### config.mk
export PLATFORM = ihp-sg13g2
export DESIGN_NAME = fp_add_sub_arbiter
export DESIGN_NICKNAME = d
export VERILOG_FILES = /design/src/rtl/fp_add_sub_arbiter.sv
export SDC_FILE = /design/constraint.sdc
export NUM_CORES = 1
export LEC_CHECK = 0
export ABC_AREA = 1
export BUFFER_PORTS_ARGS = -buffer_cell sg13g2_buf_2
export CAP_MARGIN = 20
export CORE_MARGIN = 30
export CORE_UTILIZATION = 54
export CTS_CLUSTER_DIAMETER = 30
export CTS_CLUSTER_SIZE = 5
export DETAILED_ROUTE_END_ITERATION = 10
export PLACE_DENSITY = 0.91
export SYNTH_ARGS = -nofsm -noshare
export SYNTH_HDL_FRONTEND = slang
export SYNTH_SLANG_ARGS = --single-unit
### constraint.sdc
create_clock -name clk -period 1.8 [get_ports clk]
set_input_delay 0.36 -clock clk [delete_from_list [all_inputs] [get_ports clk]]
set_output_delay 0.36 -clock clk [all_outputs]
set_load 0.02 [all_outputs]
### src/rtl/fp_add_sub_arbiter.sv
`default_nettype none
// +--------------------------------------------------------------------------+
// | Module      : fp_add_sub_arbiter                                         |
// | Description : Round-robin sharing of one add/sub FPU between requesters, |
// |               with an ID pipeline and a credit-protected response FIFO.  |
// | Revision    : 1.0 - initial release                                      |
// +--------------------------------------------------------------------------+
module fp_add_sub_arbiter #(
    parameter int WIDTH     = 32,
    parameter int NUM_REQ   = 4,
    parameter int LATENCY   = 1,
    parameter int RSP_DEPTH = 4,
    parameter bit ADD_SEL   = 1'b1
) (
    input  logic                         clk,
    input  logic                         rst_n,
    input  logic [NUM_REQ-1:0]           req_valid,
    output logic [NUM_REQ-1:0]           req_ready,
    input  logic [NUM_REQ*WIDTH-1:0]     req_a,
    input  logic [NUM_REQ*WIDTH-1:0]     req_b,
    input  logic [NUM_REQ-1:0]           req_op,
    output logic [WIDTH-1:0]             fpu_a,
    output logic [WIDTH-1:0]             fpu_b,
    output logic                         fpu_op,
    input  logic [WIDTH-1:0]             fpu_result,
    output logic                         rsp_valid,
    input  logic                         rsp_ready,
    output logic [$clog2(NUM_REQ)-1:0]   rsp_id,
    output logic [WIDTH-1:0]             rsp_result,
    output logic                         rsp_nan,
    output logic                         rsp_inf,
    output logic                         busy
);

    localparam int c_ID_W    = $clog2(NUM_REQ);
    localparam int c_PTR_W   = $clog2(RSP_DEPTH);
    localparam int c_CNT_W   = c_PTR_W + 1;
    localparam int c_OUT_W   = c_CNT_W + $clog2(LATENCY + 1);
    localparam int c_EXP_MSB = 30;
    localparam int c_EXP_LSB = 23;
    localparam int c_MAN_MSB = 22;

    logic [c_ID_W-1:0]               ptr_q, ptr_d;
    logic [WIDTH-1:0]                fpu_a_q, fpu_b_q;
    logic                            fpu_op_q;
    logic [LATENCY-1:0]              stg_vld_q;
    logic [LATENCY-1:0][c_ID_W-1:0]  stg_id_q;

    logic [c_ID_W-1:0]               mem_id_q  [RSP_DEPTH];
    logic [WIDTH-1:0]                mem_res_q [RSP_DEPTH];
    logic                            mem_nan_q [RSP_DEPTH];
    logic                            mem_inf_q [RSP_DEPTH];
    logic [c_PTR_W-1:0]              wr_ptr_q, rd_ptr_q;
    logic [c_CNT_W-1:0]              cnt_q;

    logic [c_OUT_W-1:0]              w_outstanding;
    logic                            w_can_issue;
    logic                            w_grant_vld;
    logic [c_ID_W-1:0]               w_grant_idx;
    logic [c_ID_W:0]                 w_cand;
    logic                            w_issue;
    logic [WIDTH-1:0]                w_sel_a, w_sel_b;
    logic                            w_sel_op;
    logic                            w_push, w_pop;
    logic                            w_nan, w_inf;

    // Credit: pops in the current cycle are deliberately not counted.
    always_comb begin
        w_outstanding = c_OUT_W'(cnt_q);
        for (int s = 0; s < LATENCY; s++) begin
            w_outstanding = w_outstanding + c_OUT_W'(stg_vld_q[s]);
        end
    end

    assign w_can_issue = (w_outstanding < c_OUT_W'(RSP_DEPTH));
    assign busy        = (w_outstanding != '0);

    always_comb begin
        w_grant_vld = 1'b0;
        w_grant_idx = '0;
        w_cand      = '0;
        for (int k = 0; k < NUM_REQ; k++) begin
            w_cand = {1'b0, ptr_q} + (c_ID_W+1)'(k);
            if (w_cand >= (c_ID_W+1)'(NUM_REQ)) begin
                w_cand = w_cand - (c_ID_W+1)'(NUM_REQ);
            end
            if (!w_grant_vld && req_valid[w_cand[c_ID_W-1:0]]) begin
                w_grant_vld = 1'b1;
                w_grant_idx = w_cand[c_ID_W-1:0];
            end
        end
    end

    assign w_issue = w_can_issue & w_grant_vld;

    always_comb begin
        req_ready = '0;
        if (w_issue) begin
            req_ready[w_grant_idx] = 1'b1;
        end
    end

    always_comb begin
        w_sel_a  = '0;
        w_sel_b  = '0;
        w_sel_op = 1'b0;
        for (int i = 0; i < NUM_REQ; i++) begin
            if (w_grant_idx == c_ID_W'(i)) begin
                w_sel_a  = req_a[i*WIDTH +: WIDTH];
                w_sel_b  = req_b[i*WIDTH +: WIDTH];
                w_sel_op = (req_op[i] == ADD_SEL) ? ADD_SEL : ~ADD_SEL;
            end
        end
    end

    always_comb begin
        ptr_d = ptr_q;
        if (w_issue) begin
            ptr_d = (w_grant_idx == c_ID_W'(NUM_REQ - 1)) ? '0 : w_grant_idx + c_ID_W'(1);
        end
    end

    always_ff @(posedge clk or negedge rst_n) begin
        if (!rst_n) begin
            ptr_q     <= '0;
            fpu_a_q   <= '0;
            fpu_b_q   <= '0;
            fpu_op_q  <= 1'b0;
            stg_vld_q <= '0;
            stg_id_q  <= '0;
        end else begin
            ptr_q        <= ptr_d;
            stg_vld_q[0] <= w_issue;
            stg_id_q[0]  <= w_grant_idx;
            if (w_issue) begin
                fpu_a_q  <= w_sel_a;
                fpu_b_q  <= w_sel_b;
                fpu_op_q <= w_sel_op;
            end
            for (int s = 1; s < LATENCY; s++) begin
                stg_vld_q[s] <= stg_vld_q[s-1];
                stg_id_q[s]  <= stg_id_q[s-1];
            end
        end
    end

    assign fpu_a  = fpu_a_q;
    assign fpu_b  = fpu_b_q;
    assign fpu_op = fpu_op_q;

    // The last ID stage lines up with the cycle fpu_result is valid.
    assign w_push    = stg_vld_q[LATENCY-1];
    assign w_pop     = rsp_valid & rsp_ready;
    assign w_nan     = (&fpu_result[c_EXP_MSB:c_EXP_LSB]) & (|fpu_result[c_MAN_MSB:0]);
    assign w_inf     = (&fpu_result[c_EXP_MSB:c_EXP_LSB]) & ~(|fpu_result[c_MAN_MSB:0]);
    assign rsp_valid = (cnt_q != '0);

    always_ff @(posedge clk or negedge rst_n) begin
        if (!rst_n) begin
            wr_ptr_q <= '0;
            rd_ptr_q <= '0;
            cnt_q    <= '0;
        end else begin
            if (w_push) begin
                wr_ptr_q <= wr_ptr_q + c_PTR_W'(1);
            end
            if (w_pop) begin
                rd_ptr_q <= rd_ptr_q + c_PTR_W'(1);
            end
            case ({w_push, w_pop})
                2'b10:   cnt_q <= cnt_q + c_CNT_W'(1);
                2'b01:   cnt_q <= cnt_q - c_CNT_W'(1);
                default: cnt_q <= cnt_q;
            endcase
        end
    end

    always_ff @(posedge clk) begin
        if (w_push) begin
            mem_id_q[wr_ptr_q]  <= stg_id_q[LATENCY-1];
            mem_res_q[wr_ptr_q] <= fpu_result;
            mem_nan_q[wr_ptr_q] <= w_nan;
            mem_inf_q[wr_ptr_q] <= w_inf;
        end
    end

    // Gate the head with rsp_valid so an empty FIFO presents all-zero fields.
    assign rsp_id     = rsp_valid ? mem_id_q[rd_ptr_q]  : '0;
    assign rsp_result = rsp_valid ? mem_res_q[rd_ptr_q] : '0;
    assign rsp_nan    = rsp_valid ? mem_nan_q[rd_ptr_q] : 1'b0;
    assign rsp_inf    = rsp_valid ? mem_inf_q[rd_ptr_q] : 1'b0;

endmodule
`default_nettype wire

### ihp-sg13g2_excerpts/config.mk
# From ihp-sg13g2/config.mk (excerpt)
# A value set with ?= is a default, which the design's own settings replace.
export DONT_USE_CELLS += \
sg13g2_lgcp_1 \
sg13g2_sighold \
sg13g2_slgcp_1 \
sg13g2_dfrbp_2
export IO_PLACER_V ?= Metal2
export IO_PLACER_H ?= Metal3
export MIN_ROUTING_LAYER    ?= Metal2
export MAX_ROUTING_LAYER    ?= Metal5
### ihp-sg13g2_excerpts/tech.lef
# From ihp-sg13g2/lef/sg13g2_tech.lef (excerpt)
LAYER Metal2
  TYPE ROUTING ;
  DIRECTION VERTICAL ;
  PITCH 0.48 ;
  WIDTH 0.20 ;
END Metal2
LAYER Metal3
  TYPE ROUTING ;
  DIRECTION HORIZONTAL ;
  PITCH 0.42 ;
  WIDTH 0.20 ;
END Metal3
LAYER Metal4
  TYPE ROUTING ;
  DIRECTION VERTICAL ;
  PITCH 0.48 ;
  WIDTH 0.20 ;
END Metal4
LAYER Metal5
  TYPE ROUTING ;
  DIRECTION HORIZONTAL ;
  PITCH 0.42 ;
  WIDTH 0.20 ;
END Metal5
# From ihp-sg13g2/lef/sg13g2_stdcell.lef (excerpt)
SITE CoreSite
  CLASS CORE ;
  SIZE 0.48 BY 3.78 ;
END CoreSite
### ihp-sg13g2_excerpts/setRC.tcl
# From ihp-sg13g2/setRC.tcl (excerpt)
# kohm/um and pF/um, for estimates until the routed wires are extracted.
set_layer_rc -layer Metal2 -resistance 2.53519E-03 -capacitance 1.69121E-04
set_layer_rc -layer Metal3 -resistance 1.54329E-03 -capacitance 1.82832E-04
set_layer_rc -layer Metal4 -resistance 6.31424E-04 -capacitance 1.66454E-04
set_layer_rc -layer Metal5 -resistance 6.84051E-04 -capacitance 8.57431E-05
set_wire_rc -signal -resistance 2.07259E-03 -capacitance 1.73072E-04
set_wire_rc -clock -resistance 2.48603E-03 -capacitance 1.44812E-04
### ihp-sg13g2_excerpts/cells.lib
/* Excerpt of the cell library that the flow read, with its values unchanged. It holds, for a
   selection of cell families, the type with the most instances after synthesis of the first run.
   Some cells of the worst setup path after synthesis of the first run are included. Some of that
   path's arcs have their delay table, with only the index points near the path's slews and loads.
   The other tables are samples, cut to their first index points. Other cells, attributes and tables
   are omitted. */
/* ihp-sg13g2/lib/sg13g2_stdcell_typ_1p20V_25C.lib */
library (sg13g2_stdcell_typ_1p20V_25C) {
  delay_model : table_lookup;
  capacitive_load_unit (1,pf);
  leakage_power_unit : "1pW";
  time_unit : "1ns";
  voltage_unit : "1V";
  nom_temperature : 25;
  nom_voltage : 1.2;
  operating_conditions (sg13g2_stdcell_typ_1p20V_25C) {
    process : 1;
    temperature : 25;
    voltage : 1.2;
  }
  power_lut_template (POWER_7x7ds1) {
    variable_1 : input_transition_time;
    variable_2 : total_output_net_capacitance;
  }
  lu_table_template (TIMING_DELAY_7x7ds1) {
    variable_1 : input_net_transition;
    variable_2 : total_output_net_capacitance;
  }
  power_lut_template (passive_POWER_7x1ds1) {
    variable_1 : input_transition_time;
  }
  cell (sg13g2_buf_4) {
    area : 14.5152;
    pin (X) {
      direction : "output";
      function : "A";
      timing () {
        related_pin : "A";
        timing_sense : positive_unate;
        timing_type : combinational;
        cell_rise (TIMING_DELAY_7x7ds1) {
          index_1 ("0.0186, 0.0966");
          index_2 ("0.001, 0.0936");
          values ( \
            "0.0708627, 0.146472", \
            "0.112562, 0.189354" \
          );
        }
      }
    }
    pin (A) {
      direction : "input";
      capacitance : 0.00370215;
    }
  }
  cell (sg13g2_dfrbpq_1) {
    area : 48.9888;
    cell_leakage_power : 510.516;
    pin (Q) {
      direction : "output";
      function : "IQ";
    }
    pin (CLK) {
      direction : "input";
      capacitance : 0.00276968;
      internal_power () {
        rise_power (passive_POWER_7x1ds1) {
          index_1 ("0.0186, 0.0966, 0.174");
          values ( \
            "0.0110468, 0.0106605, 0.0106869" \
          );
        }
      }
    }
    pin (D) {
      direction : "input";
      capacitance : 0.00141962;
    }
    pin (RESET_B) {
      direction : "input";
      capacitance : 0.00508666;
    }
    ff (IQ,IQN) {
      clear : "RESET_B'";
      clocked_on : "CLK";
      next_state : "D";
    }
  }
  cell (sg13g2_inv_1) {
    area : 5.4432;
    pin (Y) {
      direction : "output";
      function : "!(A)";
      timing () {
        related_pin : "A";
        timing_sense : negative_unate;
        timing_type : combinational;
        cell_rise (TIMING_DELAY_7x7ds1) {
          index_1 ("0.0186, 0.0966, 0.174");
          index_2 ("0.001, 0.0234");
          values ( \
            "0.0205647, 0.0848969", \
            "0.0398334, 0.127379", \
            "0.0494593, 0.16103" \
          );
        }
        cell_fall (TIMING_DELAY_7x7ds1) {
          index_1 ("0.0186, 0.0966");
          index_2 ("0.001, 0.0234");
          values ( \
            "0.0198838, 0.0721482", \
            "0.0396842, 0.11785" \
          );
        }
      }
    }
    pin (A) {
      direction : "input";
      capacitance : 0.00286745;
    }
  }
  cell (sg13g2_nand2_1) {
    area : 7.2576;
    cell_leakage_power : 81.2456;
    pin (Y) {
      direction : "output";
      function : "!(A*B)";
      timing () {
        related_pin : "B";
        timing_sense : negative_unate;
        timing_type : combinational;
        cell_fall (TIMING_DELAY_7x7ds1) {
          index_1 ("0.0186, 0.0966");
          index_2 ("0.001, 0.0234");
          values ( \
            "0.0350609, 0.128175", \
            "0.0596944, 0.16506" \
          );
        }
      }
      internal_power () {
        related_pin : "B";
        rise_power (POWER_7x7ds1) {
          index_1 ("0.0186, 0.0966");
          index_2 ("0.001, 0.0234, 0.039");
          values ( \
            "0.00191815, 0.00206323, 0.00203896", \
            "0.00176814, 0.00192937, 0.00193448" \
          );
        }
      }
    }
    pin (A) {
      direction : "input";
      capacitance : 0.00288593;
    }
    pin (B) {
      direction : "input";
      capacitance : 0.00297812;
    }
  }
  cell (sg13g2_nand2_2) {
    area : 10.8864;
    pin (Y) {
      direction : "output";
      function : "!(A*B)";
      timing () {
        related_pin : "B";
        timing_sense : negative_unate;
        timing_type : combinational;
        cell_rise (TIMING_DELAY_7x7ds1) {
          index_1 ("0.0186, 0.0966");
          index_2 ("0.001, 0.0468");
          values ( \
            "0.0246127, 0.0903247", \
            "0.0487727, 0.133504" \
          );
        }
      }
    }
    pin (A) {
      direction : "input";
      capacitance : 0.00559162;
    }
    pin (B) {
      direction : "input";
      capacitance : 0.00571313;
    }
  }
  cell (sg13g2_nor2_1) {
    area : 7.2576;
    pin (Y) {
      direction : "output";
      function : "!(A+B)";
      timing () {
        related_pin : "A";
        timing_sense : negative_unate;
        timing_type : combinational;
        cell_rise (TIMING_DELAY_7x7ds1) {
          index_1 ("0.0186, 0.0966, 0.174");
          index_2 ("0.001, 0.0234, 0.039");
          values ( \
            "0.0419479, 0.172917, 0.262696", \
            "0.0656106, 0.20404, 0.294121", \
            "0.078468, 0.231196, 0.322426" \
          );
        }
      }
    }
    pin (A) {
      direction : "input";
      capacitance : 0.00304068;
    }
    pin (B) {
      direction : "input";
      capacitance : 0.00291906;
    }
  }
  cell (sg13g2_o21ai_1) {
    area : 9.072;
    cell_leakage_power : 126.64;
    pin (Y) {
      direction : "output";
      function : "!((A1+A2)*B1)";
    }
    pin (A1) {
      direction : "input";
      capacitance : 0.00337155;
    }
    pin (A2) {
      direction : "input";
      capacitance : 0.0033406;
    }
    pin (B1) {
      direction : "input";
      capacitance : 0.00320963;
    }
  }
}
# --- Use of the excerpt's cells after synthesis of the first run ---
synth_cell_usage:
  columns: ["cell", "count", "total_area_um2"]
  rows:
  - ["nand2_1", 318, 2307.9]
  - ["dfrbpq_1", 221, 10826.5]
  - ["o21ai_1", 182, 1651.1]
  - ["inv_1", 128, 696.7]
  - ["nor2_1", 52, 377.4]
  - ["nand2_2", 24, 261.3]
  - ["buf_4", 10, 145.2]
  - ["other types (18)", 722, 6840.3]
  - ["all cells", 1657, 23106.4]

# --- Slew, load and delay along the worst setup path after synthesis of the first run ---
# No wires, ideal clock.
synth_launch:
  path_kind: "in2out"
  input_arrival_ns: 0.3600
synth_arcs:
  columns: ["cell", "arc", "edges", "in_slew_ns", "output_load_pF", "cell_delay_ns"]
  rows:
  - ["inv_1", "A -> Y", "fall -> rise", 0.0000, 0.0060, 0.0292]
  - ["nand2_1", "B -> Y", "rise -> fall", 0.0288, 0.0028, 0.0461]
  - ["nand2_1", "A -> Y", "fall -> rise", 0.0341, 0.0061, 0.0424]
  - ["nor2_1", "B -> Y", "rise -> fall", 0.0402, 0.0056, 0.0400]
  - ["nor2_1", "B -> Y", "fall -> rise", 0.0315, 0.0059, 0.0684]
  - ["nand2_1", "A -> Y", "rise -> fall", 0.0686, 0.0031, 0.0546]
  - ["nor2_1", "A -> Y", "fall -> rise", 0.0395, 0.0059, 0.0772]
  - ["inv_1", "A -> Y", "rise -> fall", 0.0683, 0.0055, 0.0462]
  - ["nand2_2", "B -> Y", "fall -> rise", 0.0326, 0.0202, 0.0579]
  - ["buf_8", "A -> X", "rise -> rise", 0.0592, 0.0329, 0.0882]
  - ["buf_8", "A -> X", "rise -> rise", 0.0315, 0.0668, 0.0879]
  - ["buf_4", "A -> X", "rise -> rise", 0.0466, 0.0297, 0.1094]
  - ["nand2_1", "A -> Y", "rise -> fall", 0.0473, 0.0060, 0.0609]
  - ["nor2_1", "B -> Y", "fall -> rise", 0.0512, 0.0200, 0.1617]
synth_path_end:
  arrival_ns: 1.3301
  t_required_ns: 1.4400
  slack_ns: 0.1099

==> out/metrics.cfg, run 1 <==
[status]
outcome=finished, violations left
violations=fanout limit, setup timing

[sta]
finalMaxSlewViolations=0
timing_hold_violations_final=0
setup_slack_ps=-281.8
rsz0062_at_grt=true
finalCritPeriodShare_pct=115.7
relSlewSlack_pct=85.44
fin_crit_ps=2082
drv_fanout=1
holdWs_ps=222.8
setup_viol=64
max_clock_freq_mhz=480.4
fin_tns_setup_ps=-5772
worst_slew_pin_slew_ps=365.1
skew_ps=6.236

[route]
vias=15320
wl_per_cell_um=32.46
drc_errors=0
via_per_inst=6.171
initialDrtViolationCount=1216
finalWirelength_um=80580
ant_nets=0
dr.pass1.iters=4

[die]
die_height_um=266.9
num_io_pins=406
die_w_um=266.9
dieArea_um2=71210
start_util_pct=54.84
rows=54
coreArea_um2=42130
tapCellCount=0

[grt]
antenna_found_initial=0
grt_max_degree=17
grt_pass1_vias=14700
grt_pass1_wl_um=111900
grt_util_all_layers_pct=13.76
gr-total-overflow=0

[placed_design]
numPlacedInstances=2329
gp_congestion=0.7215
dpl.hpwl_um=60320
numPortBuffers=405

[final_layout]
nets=2748
drive_gt1_share_pct=31.47
fin_cells=2482
regArea_um2=10830
antenna_cells=0
nFillCells=1446
final_cell_mix=473 x buf_2, 302 x nand2_1, 218 x dfrbpq_1
area_growth_pct=47.67
final_common_cell=buf_2
post-route-util_pct=80.99
multiInputGateArea_um2=10690

[hold_path]
min_to=mem_res_q[0][26]
min_delay_path_depth=3
holdCritStartpoint=fpu_result[26]
hold_path.class=primary input to register

[clocking]
clock_latency_ps=380
cts_hold_buf=0
cts_buffers=76
path_clk_slew_ps=20
h-tree-depth=4
cts_tree=built
clkSinkCount=221
clk_path_buf_depth=3
cts_root_buf=buf_8

[critical_path]
cp-end-kind=primary output
rr_endpoint=fpu_b[3]
crit_arrival_ps=1720
cp-start-kind=register
worstRegToRegCells=19
required_ps=1440
path_max_fanout=5
critPathKind=register to primary output
worst-r2r-setup-slack_ps=-170
worstReg2RegStart=ptr_q[0]

[synthesis]
yosysSeqAreaShare_pct=46.86
synth_cell_type_count=25
synth_top_area_share_pct=46.86
syn_inst=1657
yosysTopAreaCell=dfrbpq_1
netlist_area_um2=23110
syn_area_per_cell_um2=13.94
synth_seq_cells=221
synth.area.top_cells=dfrbpq_1 47%, nand2_1 10%, nand3_1 7.7%, o21ai_1 7.1%, nand2b_1 4.7%
yosysWarnings=1

[flow_run]
maxCapViolCount=0

critical path, stage by stage (launching register included):
cell      delay, ps
dfrbpq_2        230
buf_2           110
xor2_1          140
buf_1           100
buf_1            70
nand2_2          40
nand2_2          50
nand2_1          70
nand3_1          70
nand2_2          90
buf_1            90
nor2_2           70
nand2_2          60
inv_2            50
buf_8            80
how the worst max path moves through the flow:
stage            startpoint  slack (ps)      endpoint
5_1_grt            ptr_q[0]        -400  req_ready[1]
6_report           ptr_q[0]        -280  req_ready[1]
3_3_place_gp   req_valid[1]           3      fpu_b[8]
3_5_place_dp   req_valid[2]        -280     fpu_a[15]
4_1_cts            ptr_q[0]        -170  req_ready[2]
2_1_floorplan  req_valid[2]         110  req_ready[0]
Yosys cell counts:
library cell  instances
nor2_1               52
nand2_1             318
nand4_1               6
tiehi                 1
o21ai_1             182
nor2b_1              73
inv_1               128
inv_4                 1
a21oi_2               5
nand3b_1              1
nand2_2              24
buf_4                10
a21oi_1              94
nand3_1             196
nor2_2               13
nand2b_1            119
buf_8                16
nor4_1                3
nor3_1               86
buf_1                71
dfrbpq_1            221
buf_2                27
buf_16                2
xor2_1                2
xnor2_1               6
metrics by stage:
stage | setup slack, ps | instance area (um2)
final | -281.8 | 34120
after floorplan | 109.9 | 24140
after global placement | 3.396 | 28750
after global routing | -396.2 | 34120
after detailed placement | -277.1 | 28790
after CTS | -170.2 | 33370
logic make-up after synthesis:
family,Yosys count,share of synthesized area [%]
buffers and inverters,255,9.007
AOI/OAI and AO/OA,281,11.15
DFF,221,46.86
xor gates and xnor gates,8,0.5026
other,1,0.03141
and+or+nand+nor,891,32.45
registers in the layout (all words and copies together), names as in the netlist, 3 cells and up:
| signal | flops |
|---|---|
| mem_res_q | 128 |
| fpu_b | 32 |
| mem_inf_q | 4 |
| mem_id_q | 8 |
| mem_nan_q | 4 |
| fpu_a | 32 |
| cnt_q | 3 |
routing by layer:
layer	global-route usage [%]	wire, um
Metal2	32.97	37860
Metal3	21.73	34360
Metal4	1.639	7619
Metal5	0.04292	734
layout make-up:
type                       instances  share of cell area (%)
sequential                       221                   31.75
multi-input combinational       1180                   31.33
timing repair buffer             697                   20.15
clock buffer                      88                   11.19
tie                              144                   3.063
inverter                         129                   2.090
clock inverter                    23                  0.4307
what timing repair did:
item / in CTS / in global routing
pin swaps: 16 / 47
gates resized for setup: 59 / 150
setup buffers: 49 / 16
setup endpoints to repair: 88 / 97
cloned: 0 / 0
Power of run 1 is not shown: default switching activity piles up to over one toggle a cycle in this logic, so the estimate is an artifact.
==> inputs of run 2 (changes only) <==
Settings changed: BUFFER_PORTS_ARGS -buffer_cell sg13g2_buf_2 to -buffer_cell sg13g2_buf_4.
==> run 2 against run 1 <==
  * The flow still finishes with violations (fanout limit, setup timing)
  * Sequential share of layout area decreased by 1.9 points
  * Critical path depth rose by 6
  * First-iteration DRC count increased by 40%
  * Sequential cell count unchanged
  * Critical endpoint is now fpu_a[1]
  * Highest routed layer unchanged
==> out/metrics.cfg, run 2 (synthesized netlist as in run 1, its figures left out) <==
[route]
dr_wl_metal3_um=37410  ; was 34360 um
dr_wl_metal4_um=10030  ; was 7619 um
via_per_inst=6.473  ; was 6.171
initialDrtViolationCount=1697  ; was 1216
ant_nets=0  ; unchanged
vias=16000  ; was 15.32k
finalWirelength_um=89380  ; was 80580 um
metal2Wirelength_um=40710  ; was 37860 um
drc_errors=0  ; unchanged
dr.pass1.iters=5  ; was 4
wl_per_cell_um=36.17  ; was 32.46 um

[final_layout]
largest_reg_flops=128  ; unchanged
nFillCells=1197  ; was 1446
regArea_um2=10830  ; about the same
final_cell_mix=418 x buf_4, 288 x nand2_1, 219 x dfrbpq_1  ; was 473 x buf_2, 302 x nand2_1, 218 x dfrbpq_1
antenna_cells=0  ; unchanged
multiInputGateArea_um2=10580  ; was 10690 um2
post-route-util_pct=86.12  ; was 80.99%
area_growth_pct=57.02  ; was 47.67%
final_cell_area_um2=36280  ; was 34120 um2
final_common_cell=buf_4  ; was buf_2
regMostFlops=mem_res_q  ; unchanged
nets=2734  ; was 2748
drive_gt1_share_pct=30.80  ; was 31.47%

[clocking]
path_clk_slew_ps=20  ; about the same
cts_root_buf=buf_8  ; unchanged
h-tree-depth=4  ; unchanged
clkSinkCount=221  ; unchanged
cts_tree=built  ; unchanged
cts_buffers=80  ; was 76
clk_path_buf_depth=3  ; unchanged
clock_latency_ps=390  ; was 380 ps

[sta]
max_clock_freq_mhz=482.6  ; was 480.4 MHz
fin_crit_ps=2072  ; was 2082 ps
drv_fanout=1  ; unchanged
setup_viol=69  ; was 64
finalCritPeriodShare_pct=115.1  ; was 115.7%
worst_slew_pin_slew_ps=615.9  ; was 365.1 ps
skew_ps=9.846  ; was 6.236 ps
finalMaxSlewViolations=0  ; unchanged
setup_slack_ps=-272.2  ; was -281.8 ps
timing_hold_violations_final=0  ; unchanged
relSlewSlack_pct=75.44  ; was 85.44%
rsz0062_at_grt=true  ; unchanged

[die]
die_w_um=266.9  ; unchanged
dieArea_um2=71210  ; unchanged
tapCellCount=0  ; unchanged
rows=54  ; unchanged
coreArea_um2=42130  ; unchanged
die_height_um=266.9  ; unchanged
num_io_pins=406  ; unchanged
start_util_pct=54.84  ; unchanged

[critical_path]
crit_arrival_ps=2350  ; was 1720 ps
critPathSlowestCell=dfrbpq_2  ; unchanged
crit_family=buffers and inverters  ; unchanged
path_buf_inv=9  ; was 6
cp-end-kind=register  ; was primary output
worst_path_most_repeated_cell=buf_8  ; was nand2_2
critPathKind=register to register  ; was register to primary output
cp-start-kind=register  ; unchanged
max_stage_delay_ps=240  ; was 230 ps
path_max_fanout=8  ; was 5
crit_chain=buf_1 > xor2_1 > nand2_1 > nand2_2 > nor2_2 > nor2_2 > inv_2 > nand2_2 > buf_8 > buf_1 > buf_8 > buf_8 > nor2_2 > buf_2 > buf_8 > nand2_1 > nand2_1 > nor3_1 > buf_2 > nor2b_1  ; was buf_2 > xor2_1 > buf_1 > buf_1 > nand2_2 > nand2_2 > nand2_1 > nand3_1 > nand2_2 > buf_1 > nor2_2 > nand2_2 > inv_2 > buf_8
required_ps=2070  ; was 1440 ps

[grt]
grt_util_all_layers_pct=14.94  ; was 13.76%
grt_pass1_wl_um=120000  ; was 111900 um
grt_max_degree=17  ; unchanged
gr-total-overflow=0  ; unchanged
grt_pass1_vias=15100  ; was 14.70k
antenna_found_initial=0  ; unchanged

[status]
outcome=finished, violations left  ; unchanged
violations=fanout limit, setup timing  ; unchanged

[hold_path]
hold_path.class=primary input to asynchronous set/reset pin  ; was primary input to register

[placed_design]
numPortBuffers=405  ; unchanged
dpl.hpwl_um=63260  ; was 60320 um
placed_cell_area_um2=30930  ; was 28790 um2
gp_congestion=0.7180  ; was 0.7215

[flow_run]
maxCapViolCount=0  ; unchanged

run 2: path summary, 6_finish.rpt:
| check | start | to | slack [ps] | cells after the start |
|---|---|---|---|---|
| min in group clk | fpu_result[27] | mem_res_q[0][27] | 220 | 3 |
| min | rst_n | fpu_b[1] | 190 | 1 |
| min reg2reg | mem_res_q[1][28] | mem_res_q[1][28] | 280 | 2 |
| max in group asynchronous | rst_n | fpu_a[11] | 1030 | 3 |
| max | ptr_q[0] | fpu_a[1] | -270 | 20 |
| max reg2reg | ptr_q[0] | fpu_a[1] | -270 | 20 |
run 2: final cells by class:
cell class | count | share of cell area (%)
Sequential cell | 221 | 29.85
Clock inverter | 28 | 0.4951
Inverter | 129 | 1.985
Timing Repair Buffer | 679 | 24.97
Clock buffer | 90 | 10.65
Multi-Input combinational cell | 1180 | 29.17
Tie cell | 144 | 2.880
run 2: worst reg2reg max path, stage delays in order, from the launching register on:
cell      delay [ps]
dfrbpq_2         240
buf_1            110
xor2_1           190
nand2_1          120
nand2_2           70
nor2_2            50
nor2_2           110
inv_2             50
nand2_2           60
buf_8             90
buf_1             80
buf_8             80
buf_8             70
nor2_2            70
buf_2            110
buf_8             90
nand2_1           50
nand2_1           80
nor3_1           130
buf_2            110
nor2b_1           30
run 2: timing repair:
| action | 4_1_cts | 5_1_grt |
|---|---|---|
| hold endpoints to repair | 0 | 0 |
| hold buffers | 0 | 0 |
| resized for setup | 56 | 137 |
| pin swaps | 14 | 26 |
| setup buffers | 26 | 18 |
| setup endpoints to repair | 49 | 105 |
run 2: stage by stage:
step | hold WS [ps] | std cells | TNS [ps] | setup WS, ps
finish | 190.9 | 2471 | -10870 | -272.2
global route | 159.3 | 2471 | -16860 | -393.5
CTS | 167.9 | 2459 | -692.0 | -159.6
detailed placement | 278.8 | 2317 | -389.8 | -53.09
global placement | 275.3 | 2317 | 0 | 7.083
floorplan | 265.7 | 1800 | 0 | 109.9
run 2: layer usage:
metal | up-vias | share of wire (%) | GRT usage (%)
Metal1 | 7026 | - | -
Metal2 | 7513 | 46 | 35.40
Metal3 | 1376 | 42 | 23.02
Metal4 | 80 | 11 | 2.015
Metal5 | - | 1.4 | 0.7345
Power of run 2 is left out for the same reason.
==> inputs of run 3 (changes only) <==
Settings changed: REMOVE_ABC_BUFFERS from default to 1.
==> run 3 against run 2 <==
  * The flow still finishes with violations (fanout limit, setup timing)
  * Die area stayed put
  * Non-clock buffer count grew 14
  * Sequential cell count unchanged
  * Via count is 0.29% higher
  * Wire length down 2.9%
  * Maximum frequency increased by 1.0%
  * Setup slack improved by 21 ps
  * Hold slack barely moved
  * Utilization decreased by 0.32 points
  * Final cell count grew 0.61%
  * Global-route usage decreased by 0.15 points
  * Critical endpoint is now req_ready[1]
  * Largest cell class unchanged
==> out/metrics.cfg, run 3 (synthesized netlist as in run 1, its figures left out) <==
[status]
outcome=finished, violations left  ; unchanged
violations=fanout limit, setup timing  ; unchanged

[route]
dr_wl_metal3_um=37910  ; was 37410 um
metal2Wirelength_um=38690  ; was 40710 um
ant_nets=0  ; unchanged
via_per_inst=6.453  ; was 6.473
dr.pass1.iters=5  ; unchanged
dr_wl_metal4_um=9647  ; was 10030 um
drc_errors=0  ; unchanged
initialDrtViolationCount=1700  ; was 1697
vias=16040  ; was 16.00k
wl_per_cell_um=34.92  ; was 36.17 um
finalWirelength_um=86820  ; was 89380 um

[critical_path]
crit_family=simple AND/OR/NAND/NOR gates  ; was buffers and inverters
critPathSlowestCell=dfrbpq_2  ; unchanged
max_stage_delay_ps=240  ; about the same
path_buf_inv=5  ; was 9
cp-end-kind=primary output  ; was register
worst_path_most_repeated_cell=nand2_2  ; was buf_8
crit_chain=buf_8 > nand2_2 > nand2_2 > inv_1 > nand2_2 > nor2_2 > nand2_2 > nand3_1 > nand2_2 > buf_1 > nor2_2 > nand2_2 > inv_2 > buf_8  ; was buf_1 > xor2_1 > nand2_1 > nand2_2 > nor2_2 > nor2_2 > inv_2 > nand2_2 > buf_8 > buf_1 > buf_8 > buf_8 > nor2_2 > buf_2 > buf_8 > nand2_1 > nand2_1 > nor3_1 > buf_2 > nor2b_1
required_ps=1440  ; was 2070 ps
crit_arrival_ps=1690  ; was 2350 ps
cp-start-kind=register  ; unchanged
critPathKind=register to primary output  ; was register to register
path_max_fanout=6  ; was 8

[clocking]
h-tree-depth=4  ; unchanged
cts_buffers=79  ; was 80
path_clk_slew_ps=20  ; about the same
cts_root_buf=buf_8  ; unchanged
clock_latency_ps=390  ; about the same
cts_tree=built  ; unchanged
clkSinkCount=221  ; unchanged
clk_path_buf_depth=3  ; unchanged

[final_layout]
nFillCells=1187  ; was 1197
largest_reg_flops=128  ; unchanged
regMostFlops=mem_res_q  ; unchanged
antenna_cells=0  ; unchanged
nets=2747  ; was 2734
drive_gt1_share_pct=30.13  ; was 30.80%
final_common_cell=buf_4  ; unchanged
area_growth_pct=56.44  ; was 57.02%
final_cell_mix=431 x buf_4, 298 x nand2_1, 218 x dfrbpq_1  ; was 418 x buf_4, 288 x nand2_1, 219 x dfrbpq_1

[sta]
finalCritPeriodShare_pct=113.9  ; was 115.1%
timing_hold_violations_final=0  ; unchanged
max_clock_freq_mhz=487.6  ; was 482.6 MHz
relSlewSlack_pct=85.01  ; was 75.44%
skew_ps=13.27  ; was 9.846 ps
drv_fanout=1  ; unchanged
rsz0062_at_grt=true  ; unchanged
fin_tns_setup_ps=-1877  ; was -10870 ps
worst_slew_pin_slew_ps=375.8  ; was 615.9 ps
setup_viol=25  ; was 69
fin_crit_ps=2051  ; was 2072 ps
finalMaxSlewViolations=0  ; unchanged
setup_slack_ps=-251.0  ; was -272.2 ps

[grt]
antenna_found_initial=0  ; unchanged
gr-total-overflow=0  ; unchanged
grt_pass1_wl_um=119700  ; was 120000 um
grt_max_degree=17  ; unchanged
grt_pass1_vias=15330  ; was 15.10k
grt_util_all_layers_pct=14.79  ; was 14.94%

[die]
die_w_um=266.9  ; unchanged
tapCellCount=0  ; unchanged
start_util_pct=54.84  ; unchanged
coreArea_um2=42130  ; unchanged
dieArea_um2=71210  ; unchanged
die_height_um=266.9  ; unchanged
num_io_pins=406  ; unchanged
rows=54  ; unchanged

[placed_design]
gp_congestion=0.6698  ; was 0.7180
dpl.hpwl_um=59390  ; was 63260 um
numPortBuffers=405  ; unchanged

[flow_run]
maxCapViolCount=0  ; unchanged

[hold_path]
hold_path.class=primary input to asynchronous set/reset pin  ; unchanged

-- run 3: cell count changes in the layout (fill, tap and decap cells not counted), sizes merged --
cell / delta
buf: +10
inv: +5
-- run 3: worst register-to-register path: stages, from the launching register on --
cell      delay [ps]
dfrbpq_2         240
buf_8            100
nand2_2           40
nand2_2          100
inv_1             70
nand2_2           80
nor2_2            70
nand2_2           60
nand3_1           50
nand2_2           80
buf_1            100
nor2_2            90
nand2_2           90
buf_1             80
buf_2             70
buf_1             70
buf_1             70
buf_1             70
buf_1             70
buf_1             70
buf_1             70
buf_1             70
nand2_1           50
-- run 3: final timing paths --
kind	cells after the start	start	end	slack, ps
max in group asynchronous	3	rst_n	fpu_b[29]	1000
max	14	ptr_q[0]	req_ready[1]	-250
min	1	rst_n	fpu_b[22]	190
min in group clk	3	fpu_result[29]	mem_res_q[0][29]	230
min reg2reg	2	mem_res_q[0][0]	mem_res_q[0][0]	290
max reg2reg	22	ptr_q[0]	ptr_q[1]	-190
-- run 3: metrics by stage --
step                      setup slack (ps)  instance area, um2  cells  hold slack (ps)  util (%)
final                               -251.0               36150   2486            191.0     85.80
after global routing                -357.4               36150   2486            156.6     85.80
after CTS                           -83.90               35380   2473            169.5     83.99
after detailed placement            -42.43               30880   2320            280.0     73.29
after global placement               35.51               30880   2320            274.7     73.29
after floorplan                      -2362               22770   1674            265.7         -
-- run 3: cell type report --
cell class,instances,area [um2],share of cell area (%)
timing repair buffer,693,9028,24.98
clock buffer,86,3770,10.43
multi-input combinational,1180,10550,29.19
clock inverter,33,203.2,0.5622
inverter,129,716.7,1.983
sequential,221,10830,29.97
tie,144,1045,2.891
-- run 3: metal layers --
layer / track usage [%] / share of wire (%) / vias up
Metal5: 0 / 0.65 / -
Metal3: 23.53 / 44 / 1302
Metal1: - / - / 7059
Metal4: 2.440 / 11 / 59
Metal2: 34.57 / 45 / 7621
-- run 3: what timing repair did --
| action | 4_1_cts | 5_1_grt |
|---|---|---|
| cloned | 0 | 0 |
| hold buffers | 0 | 0 |
| resized for setup | 76 | 121 |
| endpoints found under the setup margin | 37 | 103 |
| endpoints found under the hold margin | 0 | 0 |
| pin swaps | 17 | 24 |
| setup buffers | 34 | 21 |
Power of run 3 is left out for the same reason.
